<file path="config.mk">
export PLATFORM = ihp-sg13g2
export DESIGN_NAME = puf_host_cmd
export DESIGN_NICKNAME = d
export VERILOG_FILES = /design/src/rtl/puf_host_cmd.sv
export SDC_FILE = /design/constraint.sdc
export NUM_CORES = 1
export LEC_CHECK = 0
export BUFFER_PORTS_ARGS = -buffer_cell sg13g2_buf_2
export CORE_MARGIN = 18
export CORE_UTILIZATION = 60
export CTS_BUF_LIST = sg13g2_buf_4
export CTS_CLUSTER_SIZE = 4
export DETAILED_ROUTE_END_ITERATION = 10
export GPL_TIMING_DRIVEN = 0
export PLACE_DENSITY = 0.89
export SLEW_MARGIN = 40
export SYNTH_ARGS = -nofsm -noshare
export SYNTH_HDL_FRONTEND = slang
export SYNTH_SLANG_ARGS = --single-unit
</file>
<file path="constraint.sdc">
create_clock -name mclk -period 8.9 [get_ports mclk]
set_input_delay 1.335 -clock mclk [delete_from_list [all_inputs] [get_ports mclk]]
set_output_delay 1.335 -clock mclk [all_outputs]
set_load 0.02 [all_outputs]
</file>
<file path="src/rtl/puf_host_cmd.sv">
`default_nettype none
// ============================================================================
// Module   : puf_host_cmd
// Purpose  : Host command front end for the DAPUF controller. Assembles a
//            CRP challenge or TRNG seed from host bytes, starts the
//            controller, waits for done (with timeout) and returns a
//            9-byte status+data frame on a valid/ready byte stream.
// Revision : 1.0 - initial release
// ============================================================================
module puf_host_cmd #(
  parameter int TIMEOUT_CYC = 200000,
  parameter int TO_W        = 18
) (
  input  logic        mclk,
  input  logic        rst,
  input  logic [7:0]  rx_data,
  input  logic        rx_valid,
  output logic [7:0]  tx_data,
  output logic        tx_valid,
  input  logic        tx_ready,
  output logic        en_pulse,
  output logic        en_pulse_trng,
  output logic        trng_trig,
  output logic [63:0] C_in,
  output logic [47:0] C_in_trng,
  input  logic        done,
  input  logic [63:0] resp_out,
  input  logic [63:0] trng_out,
  input  logic [6:0]  ones_count,
  output logic        busy,
  output logic        err
);

  localparam logic [2:0] S_IDLE  = 3'd0;
  localparam logic [2:0] S_LOAD  = 3'd1;
  localparam logic [2:0] S_START = 3'd2;
  localparam logic [2:0] S_WAIT  = 3'd3;
  localparam logic [2:0] S_TX    = 3'd4;

  localparam logic [7:0]      OP_CRP  = 8'hA1;
  localparam logic [7:0]      OP_TRNG = 8'hA2;
  localparam logic [TO_W-1:0] TO_LAST = TO_W'(TIMEOUT_CYC - 1);

  logic [2:0]      state_q, state_d;
  logic            mode_q, mode_d;
  logic [2:0]      cnt_q, cnt_d;
  logic [63:0]     c_in_q, c_in_d;
  logic [47:0]     c_in_trng_q, c_in_trng_d;
  logic            trng_trig_q, trng_trig_d;
  logic [TO_W-1:0] to_cnt_q, to_cnt_d;
  logic [63:0]     data_sr_q, data_sr_d;
  logic [7:0]      status_q, status_d;
  logic            err_q, err_d;
  logic [3:0]      tx_idx_q, tx_idx_d;

  logic is_op, last_byte, to_hit, tx_fire;

  assign is_op     = (rx_data == OP_CRP) || (rx_data == OP_TRNG);
  assign last_byte = (cnt_q == (mode_q ? 3'd5 : 3'd7));
  assign to_hit    = (to_cnt_q == TO_LAST);
  assign tx_fire   = (state_q == S_TX) && tx_ready;

  // State register and all datapath flops; rst clears everything at once
  always_ff @(posedge mclk or posedge rst) begin
    if (rst) begin
      state_q     <= S_IDLE;
      mode_q      <= 1'b0;
      cnt_q       <= '0;
      c_in_q      <= '0;
      c_in_trng_q <= '0;
      trng_trig_q <= 1'b0;
      to_cnt_q    <= '0;
      data_sr_q   <= '0;
      status_q    <= '0;
      err_q       <= 1'b0;
      tx_idx_q    <= '0;
    end else begin
      state_q     <= state_d;
      mode_q      <= mode_d;
      cnt_q       <= cnt_d;
      c_in_q      <= c_in_d;
      c_in_trng_q <= c_in_trng_d;
      trng_trig_q <= trng_trig_d;
      to_cnt_q    <= to_cnt_d;
      data_sr_q   <= data_sr_d;
      status_q    <= status_d;
      err_q       <= err_d;
      tx_idx_q    <= tx_idx_d;
    end
  end

  // Next-state logic
  always_comb begin
    state_d = state_q;
    case (state_q)
      S_IDLE:  if (rx_valid && is_op) state_d = S_LOAD;
      S_LOAD:  if (rx_valid && last_byte) state_d = S_START;
      S_START: state_d = S_WAIT;
      S_WAIT:  if (done || to_hit) state_d = S_TX;
      S_TX:    if (tx_fire && (tx_idx_q == 4'd8)) state_d = S_IDLE;
      default: state_d = S_IDLE;
    endcase
  end

  // Datapath next values: challenge loading, timeout count, result capture
  always_comb begin
    mode_d      = mode_q;
    cnt_d       = cnt_q;
    c_in_d      = c_in_q;
    c_in_trng_d = c_in_trng_q;
    trng_trig_d = trng_trig_q;
    to_cnt_d    = to_cnt_q;
    data_sr_d   = data_sr_q;
    status_d    = status_q;
    err_d       = err_q;
    tx_idx_d    = tx_idx_q;
    case (state_q)
      S_IDLE: begin
        if (rx_valid && is_op) begin
          mode_d = (rx_data == OP_TRNG);
          err_d  = 1'b0;
          cnt_d  = '0;
        end
      end
      S_LOAD: begin
        if (rx_valid) begin
          for (int k = 0; k < 8; k++) begin
            if (!mode_q && (cnt_q == 3'(k))) c_in_d[8*k +: 8] = rx_data;
          end
          for (int k = 0; k < 6; k++) begin
            if (mode_q && (cnt_q == 3'(k))) c_in_trng_d[8*k +: 8] = rx_data;
          end
          cnt_d = cnt_q + 3'd1;
          if (last_byte) begin
            // Counter is zero during START, so it equals TIMEOUT_CYC-1
            // exactly TIMEOUT_CYC-1 cycles after START.
            to_cnt_d = '0;
            if (mode_q) trng_trig_d = 1'b1;
          end
        end
      end
      S_START: to_cnt_d = to_cnt_q + TO_W'(1);
      S_WAIT: begin
        to_cnt_d = to_cnt_q + TO_W'(1);
        tx_idx_d = '0;
        if (done) begin
          data_sr_d = mode_q ? trng_out : resp_out;
          status_d  = {1'b0, ones_count};
        end else if (to_hit) begin
          data_sr_d = '0;
          status_d  = 8'h80;
          err_d     = 1'b1;
        end
      end
      S_TX: begin
        if (tx_fire) begin
          tx_idx_d = tx_idx_q + 4'd1;
          if (tx_idx_q == 4'd8) trng_trig_d = 1'b0;
        end
      end
      default: ;
    endcase
  end

  // Outputs decoded from state; tx_data only changes when the index moves
  always_comb begin
    en_pulse      = (state_q == S_START) && !mode_q;
    en_pulse_trng = (state_q == S_START) && mode_q;
    busy          = (state_q != S_IDLE);
    tx_valid      = (state_q == S_TX);
    tx_data       = 8'h00;
    if (state_q == S_TX) begin
      if (tx_idx_q == 4'd0) tx_data = status_q;
      for (int k = 1; k < 9; k++) begin
        if (tx_idx_q == 4'(k)) tx_data = data_sr_q[8*(k-1) +: 8];
      end
    end
  end

  assign trng_trig = trng_trig_q;
  assign C_in      = c_in_q;
  assign C_in_trng = c_in_trng_q;
  assign err       = err_q;

endmodule
`default_nettype wire

</file>
Word level (Yosys, flattened, before mapping) --
Index checks and enable logic that the tools add are counted.
Word-level totals: register bits after elaboration 215, input port bits 148, output and inout port bits 126, word-level logic and storage cells 155
Operators by class: add/sub/neg operators 3, equality and inequality tests 34, muxes and demuxes 39, reductions and logical operators 56
Operators with widths (count):
- $mux W64 | 3
- $mux W8 | 12
- $reduce_and A3 Y1 | 16
- $mux W18 | 2
- $pmux W18 S2 | 1
- $logic_and A1 B1 Y1 | 20
- $add A18 B1 Y18 const B | 1
- $eq A18 B18 Y1 const B | 1
- $mux W3 | 6
- $eq A4 B3 Y1 const B | 4
- $eq A8 B8 Y1 const B | 2
- $ne A2 B2 Y1 const B | 8
- $eq A3 B3 Y1 const B | 5
- $pmux W3 S5 | 1
- $eq A3 B2 Y1 const B | 4
- $reduce_bool A2 Y1 | 6
- $eq A4 B2 Y1 const B | 2
- $mux W1 | 8
- $pmux W4 S2 | 1
- $reduce_and A4 Y1 | 2
- $eq A3 B1 Y1 const B | 2
- $logic_not A3 Y1 | 2
- $ne A2 B1 Y1 const B | 3
- $pmux W3 S2 | 1
- 15 further kinds | 19

Logic depth before layout (Yosys ltp) --
Gate-level depths: netlist of run 1.
word-level depth 11, mapped depth 9, gate-level depth less buffers 6

Least setup slack after synthesis of run 1 --
No wires, ideal clock.
path type flip-flop to output port, from register tx_idx_q[1], to output tx_data[3], arrival 1.017 ns, required time 7.565 ns, slack 6.548 ns, stages on the path, launching flop included 8, path buffers 2, path through dfrbpq_1 > buf_2 > buf_2 > nor2_1 > a22oi_1 > a21oi_1 > nor3_1 > nor3_1
On the way: longest elaborated chain between the ends 11, elaborated cells between the ends (all ways) 19, classes of those cells 8 x eq/ne; 10 x mux; 1 x reduce/logical
Ends and longest elaborated chain:
- start: declaration | RTL line 54 | logic [3:0] tx_idx_q, tx_idx_d;
- start signal: assignment | RTL line 88 | tx_idx_q <= tx_idx_d;
- $logic_not A4 Y1 | RTL line 173 | if (tx_idx_q == 4'd0) tx_data = status_q;
- $mux W8 | RTL line 173
- $mux W8 (7 in a row) | RTL line 175 | if (tx_idx_q == 4'(k)) tx_data = data_sr_q[8*(k-1) +: 8];
- $mux W8 * | RTL line 175
- $mux W8 * | RTL line 172 | if (state_q == S_TX) begin
- end: declaration | RTL line 18 | output logic [7:0] tx_data,
Every way passes the cells marked *; elsewhere a longest branch is shown, timed or not.

Final worst setup path of run 1 --
from register tx_idx_q[0], to output tx_data[5]
The elaborated chain is that of the path after synthesis.

==> results of run 1 <==
## sequential cells by signal, indices dropped and copies added, names as in the netlist
| register | cells |
|---|---|
| trng_trig | 1 |
| tx_idx_q | 4 |
| cnt_q | 3 |
| err | 1 |
| C_in_trng | 48 |
| state_q | 3 |
| mode_q | 1 |
| to_cnt_q | 18 |
| data_sr_q | 64 |
| status_q | 8 |
| C_in | 64 |
## tightest hold or removal path, cell delays in order, from the launching register on
cell      delay, ns
dfrbpq_1       0.18
inv_1          0.03
a22oi_1        0.04
## layout by cell type (no fill, tap or decap), drive strengths merged
cell type	netlist	layout
a21oi	26	26
nand4	8	8
inv	93	94
and2	11	11
buf	95	517
mux2	198	198
nand3	83	83
nor2b	20	20
nor2	43	43
or4	2	2
and3	3	3
nand2b	7	7
nand2	28	28
mux4	2	2
and4	2	2
a221oi	4	4
nor3	16	16
xnor2	3	3
a22oi	21	21
xor2	1	1
nand3b	3	3
or3	10	10
dfrbpq	215	215
o21ai	98	98
nor4	4	4
or2	4	4
a21o	3	3
## logic make-up (layout without fill, tap and decap cells)
| group | after synthesis | after routing | share of synthesized area, % |
|---|---|---|---|
| muxes | 200 | 200 | 18.9 |
| and+or+nand+nor | 244 | 244 | 11.4 |
| AOI/OAI and AO/OA | 152 | 152 | 7.45 |
| DFF | 215 | 215 | 54.2 |
| xor gates and xnor gates | 4 | 4 | 0.299 |
| buffers and inverters | 188 | 611 | 7.81 |
## area by class of cell
cell class | count | share of cell area (%)
timing repair buffer | 357 | 13.1
sequential | 215 | 44.9
clock buffer | 65 | 4.02
buffer | 95 | 4.31
clock inverter | 1 | 0.0232
inverter | 93 | 2.16
multi-input combinational | 600 | 31.5
## worst min path at each step
stage / end / slack (ns)
after global routing: status_q[7] / 0.31
final: trng_trig / 0.29
after CTS: trng_trig / 0.29
after global placement: err / 0.27
after detailed placement: trng_trig / 0.28
after floorplan: status_q[7] / 0.26
## metrics by stage
stage	std cells	setup WS [ns]
floorplan	1003	3.72
global placement	1268	2.50
detailed placement	1360	6.16
CTS	1426	5.74
global route	1426	5.54
finish	1426	5.74
## per-layer routing
| layer | wire [um] | global-route usage, % | up-vias | part of all wire [%] |
|---|---|---|---|---|
| Metal2 | 23900 | 32.8 | 4237 | 51 |
| Metal1 | - | - | 4474 | - |
| Metal4 | 2420 | 0.290 | 4 | 5.2 |
| Metal5 | 59 | 0 | - | 0.13 |
| Metal3 | 20400 | 20.1 | 341 | 44 |
## where the power goes
part / internal, uW / switching [uW]
Clock: 266 / 242
Combinational: 425 / 490
Sequential: 1800 / 146
Total: 2490 / 879
==> impl_metrics.ini, run 1 <==
[outcome]
status = completed

[clock_network]
clk_pin_slew_ns = 0.04
postCtsResizedCells = 0
cts_root_buf = buf_4
post_cts.repair.setup_buffers = 0
cts_buffer_depth = 3
htreeDepth = 3
cts_hold_repair.buffers = 0
clk_latency_ns = 0.40
numCtsBuffers = 63
cts_tree = built
cts_sinks = 215

[route]
drc = 0
drt_iter0_markers = 623
wl_per_cell_um = 32.8
via_count = 9056
firstDrtPassIters = 4
routed_wl_um = 46700
viasPerCell = 6.35
ant_nets = 0

[sta]
max_freq_mhz = 316
fin_crit_ns = 3.16
hold_violations = 0
worst_pin_slew_ns = 0.398
clock_skew_ns = 0.0330
rsz0062_at_grt = false
slew_viol_final = 0
min_period_over_period_pct = 35.5
timing.hold.ws_ns = 0.290
max_slew_margin_pct = 84.1
drv_fanout = 0
setup_viol = 0
finalSetupTns_ns = 0

[logic_synthesis]
ys_top_cells_by_area = dfrbpq_1 54%, mux2_1 18%, o21ai_1 4.6%
yosysWarnings = 1
synth_commonest_cells = 215 x dfrbpq_1, 198 x mux2_1, 98 x o21ai_1
ys.flop_type = dfrbpq_1
syn_area_per_cell_um2 = 19.4
synth.most_common_cell = dfrbpq_1
ys_seq_area_share_pct = 54.2
synthDistinctLibCells = 37
synth_top_area_cell = dfrbpq_1
synth_area_um2 = 19500
synth-seq-cells = 215
synthCells = 1003
syn-num-nets = 1151
yosysTopAreaCellShare_pct = 54.2

[layout]
fin_area_um2 = 23500
final_nets = 1573
multi_input_area_um2 = 7400
n_fill_cell = 1350
diodes = 0
final_core_util_pct = 73.6
syn_to_final_growth_pct = 20.7
register_area_um2 = 10500
layout-drive-gt1-share_pct = 27.1

[global_routing]
grt_max_degree = 9
grt_pass1_wl_um = 69900
grtUsageTotal_pct = 12.9
antenna_found_initial = 0
grt_remaining_overflow = 0
grt_pass1_vias = 9322

[power]
power.total_uw = 3370
power_density_nw_per_um2 = 144
p_leak_uw = 0.696
ir_drop_v = 0.00170

[critical_path]
crit_type = reg -> out
timing.critical_path.mode_cell = buf_1
worst-path-stages = 10
cp.arrival_ns = 1.83
critPathSlowestCell = buf_1
worstSetupEndpoint = tx_data[5]
crit_chain = buf_1, buf_1, buf_1, buf_1, nor2b_1, a22oi_1, nor2b_1, o21ai_1, a21oi_1, buf_2
r2r-start = state_q[2]
r2r_slack_ns = 6.92
crit_fanout = 8
crit_family = buffers and inverters
r2r-end = status_q[1]
max_stage_delay_ns = 0.21
critPathRequiredTime_ns = 7.57
critPathLaunch = tx_idx_q[0]
critPathCaptureType = output pin
setup.worst_path.start_class = flip-flop
reg2regPathDepth = 10
worstPathBufferInverterCount = 5

[min_path]
min_path_type = reg -> reg
hp-start = trng_trig
min_path_cells = 2

[die]
die_h_um = 216
start_util_pct = 61.0
core-area_um2 = 31900
die_width_um = 216
die_area_um2 = 46700
row_count = 47
n_tap_cell = 0
ios = 274

[placed_design]
gp_congestion = 0.565
placement.io_buffers = 265
placed_area_um2 = 22500
dp.final_hpwl_um = 37500

[job]
cap_violations = 0
Note: power is estimated with default switching activity, not from simulation.
==> inputs of run 2 (changes only) <==
--- a/config.mk
+++ b/config.mk
@@ -7,12 +7,12 @@
 export LEC_CHECK = 0
 export BUFFER_PORTS_ARGS = -buffer_cell sg13g2_buf_2
 export CORE_MARGIN = 18
-export CORE_UTILIZATION = 60
+export CORE_UTILIZATION = 50
 export CTS_BUF_LIST = sg13g2_buf_4
 export CTS_CLUSTER_SIZE = 4
 export DETAILED_ROUTE_END_ITERATION = 10
 export GPL_TIMING_DRIVEN = 0
-export PLACE_DENSITY = 0.89
+export PLACE_DENSITY = 0.79
 export SLEW_MARGIN = 40
 export SYNTH_ARGS = -nofsm -noshare
 export SYNTH_HDL_FRONTEND = slang
==> constraint.sdc (replaced) <==
create_clock -name mclk -period 2.6 [get_ports mclk]
set_input_delay 0.39 -clock mclk [delete_from_list [all_inputs] [get_ports mclk]]
set_output_delay 0.39 -clock mclk [all_outputs]
set_load 0.02 [all_outputs]
==> run 2 against run 1 <==
  * Sequential power grew to 3.4 times the previous value
  * Global-route usage shrank 1.7 points
  * Sequential share of layout area shrank 0.059 points
  * Highest routed layer unchanged
  * Setup slack lost 5.4 ns
  * Register-to-register slack lost 6.3 ns
  * Hold slack lost 0.13 ns
==> impl_metrics.ini, run 2 (synthesis results as in run 1) <==
[route]
drt_iter0_markers = 519
drc = 0
ant_nets = 0
viasPerCell = 6.16
metal2_length_um = 24700
firstDrtPassIters = 5
metal3WireLength_um = 21000
metal4WireLength_um = 1340
routed_wl_um = 47100
top_layer = Metal5
via_count = 8805
wl_per_cell_um = 33.0

[critical_path]
max_stage_delay_ns = 0.23
r2r_slack_ns = 0.65
critPathSlowestCell = buf_1
critPathRequiredTime_ns = 2.21
reg2regPathDepth = 10
timing.critical_path.mode_cell = buf_1
crit_fanout = 8
crit_family = buffers and inverters
crit_chain = buf_1, buf_1, buf_1, buf_1, nor2b_1, a22oi_1, nor2b_1, o21ai_1, a21oi_1, buf_2
r2r-start = state_q[2]
crit_type = reg -> out
r2r-end = data_sr_q[2]
cp.arrival_ns = 1.87
setup.worst_path.start_class = flip-flop
critPathCaptureType = output pin
worst-path-stages = 10
worstPathBufferInverterCount = 5

[outcome]
status = completed

[clock_network]
clk_pin_slew_ns = 0.04
numCtsBuffers = 63
cts_root_buf = buf_4
cts_sinks = 215
clk_latency_ns = 0.40
cts_buffer_depth = 3
cts_tree = built
cts_hold_repair.buffers = 0
post_cts.repair.setup_buffers = 0
htreeDepth = 3
postCtsResizedCells = 0

[min_path]
min_to = status_q[5]
hp-start = ones_count[5]
min_path_type = in -> reg
min_path_cells = 3

[sta]
min_period_over_period_pct = 86.8
slew_viol_final = 0
clock_skew_ns = 0.0230
finalSetupTns_ns = 0
max_slew_margin_pct = 82.5
setup_viol = 0
drv_fanout = 0
max_freq_mhz = 443
hold_violations = 0
rsz0062_at_grt = false
fin_crit_ns = 2.26
worst_pin_slew_ns = 0.439

[die]
die_h_um = 233
n_tap_cell = 0
start_util_pct = 51.3
row_count = 51
ios = 274
die_area_um2 = 54400
die_width_um = 233
core-area_um2 = 37900

[layout]
layout-drive-gt1-share_pct = 27.1
diodes = 0
final_core_util_pct = 61.9
final_nets = 1577
final_cell_mix = 289 x buf_2, 215 x dfrbpq_1, 198 x mux2_1
syn_to_final_growth_pct = 20.8
layout_commonest_cell = buf_2
n_fill_cell = 1915

[power]
ir_drop_v = 0.0145
power_density_nw_per_um2 = 490
p_leak_uw = 1.05

[global_routing]
grt_pass1_wl_um = 69900
grtUsageTotal_pct = 11.2
grt_max_degree = 9
grt_pass1_vias = 9424
antenna_found_initial = 0
grt_remaining_overflow = 0

[placed_design]
gp_congestion = 0.566
placement.io_buffers = 265
dp.final_hpwl_um = 38100

[job]
cap_violations = 0
## run 2: cell types whose count changed in the layout (fill, tap and decap cells not counted)
cell,before,now
inv_2,1,2
buf_1,141,145
inv_1,93,92
## run 2: cell type report
cell class	instances	area, um^2	area share (%)
multi-input cells	600	7400	31.5
clock buffers	65	943	4.01
plain buffers	95	1010	4.30
inverters	93	510	2.17
repair buffers	361	3100	13.2
clock inverters	1	5.44	0.0232
flip-flops and latches	215	10500	44.8
## run 2: where the power goes
group | internal (uW) | switching, uW
Clock | 911 | 834
Combinational | 1450 | 1660
Sequential | 6160 | 494
## run 2: per-layer routing
metal,vias up,global-route usage [%]
Metal2,4107,27.3
Metal3,223,18.2
Metal4,7,0.240
Metal5,-,0
Metal1,4468,-
## run 2: through the flow
step           total power [uW]  hold slack [ns]  cells  setup WS [ns]  area [um^2]
3_3_place_gp               9630            0.273   1268         -0.618        21900
2_1_floorplan              8550            0.261   1003          0.156        19500
6_report                  11500            0.164   1430          0.343        23500
4_1_cts                   11500            0.142   1430          0.373        23500
3_5_place_dp               9790            0.278   1364          0.670        22600
5_1_grt                   12000            0.109   1430          0.190        23500
## run 2: worst max-delay path by stage
stage	start	to	slack [ns]
6_report	tx_idx_q[0]	tx_data[5]	0.34
5_1_grt	tx_idx_q[1]	tx_data[3]	0.19
4_1_cts	tx_idx_q[1]	tx_data[3]	0.37
3_5_place_dp	state_q[2]	status_q[4]	0.67
3_3_place_gp	rst	to_cnt_q[3]	-0.62
2_1_floorplan	rst	C_in[0]	0.16
## run 2: worst min-delay path, delay by kind of cell
kind | cells | cell delay [ns]
AND/OR/NAND/NOR | 1 | 0.03
buffers and inverters | 1 | 0.06
AO/OA/AOI/OAI | 1 | 0.04
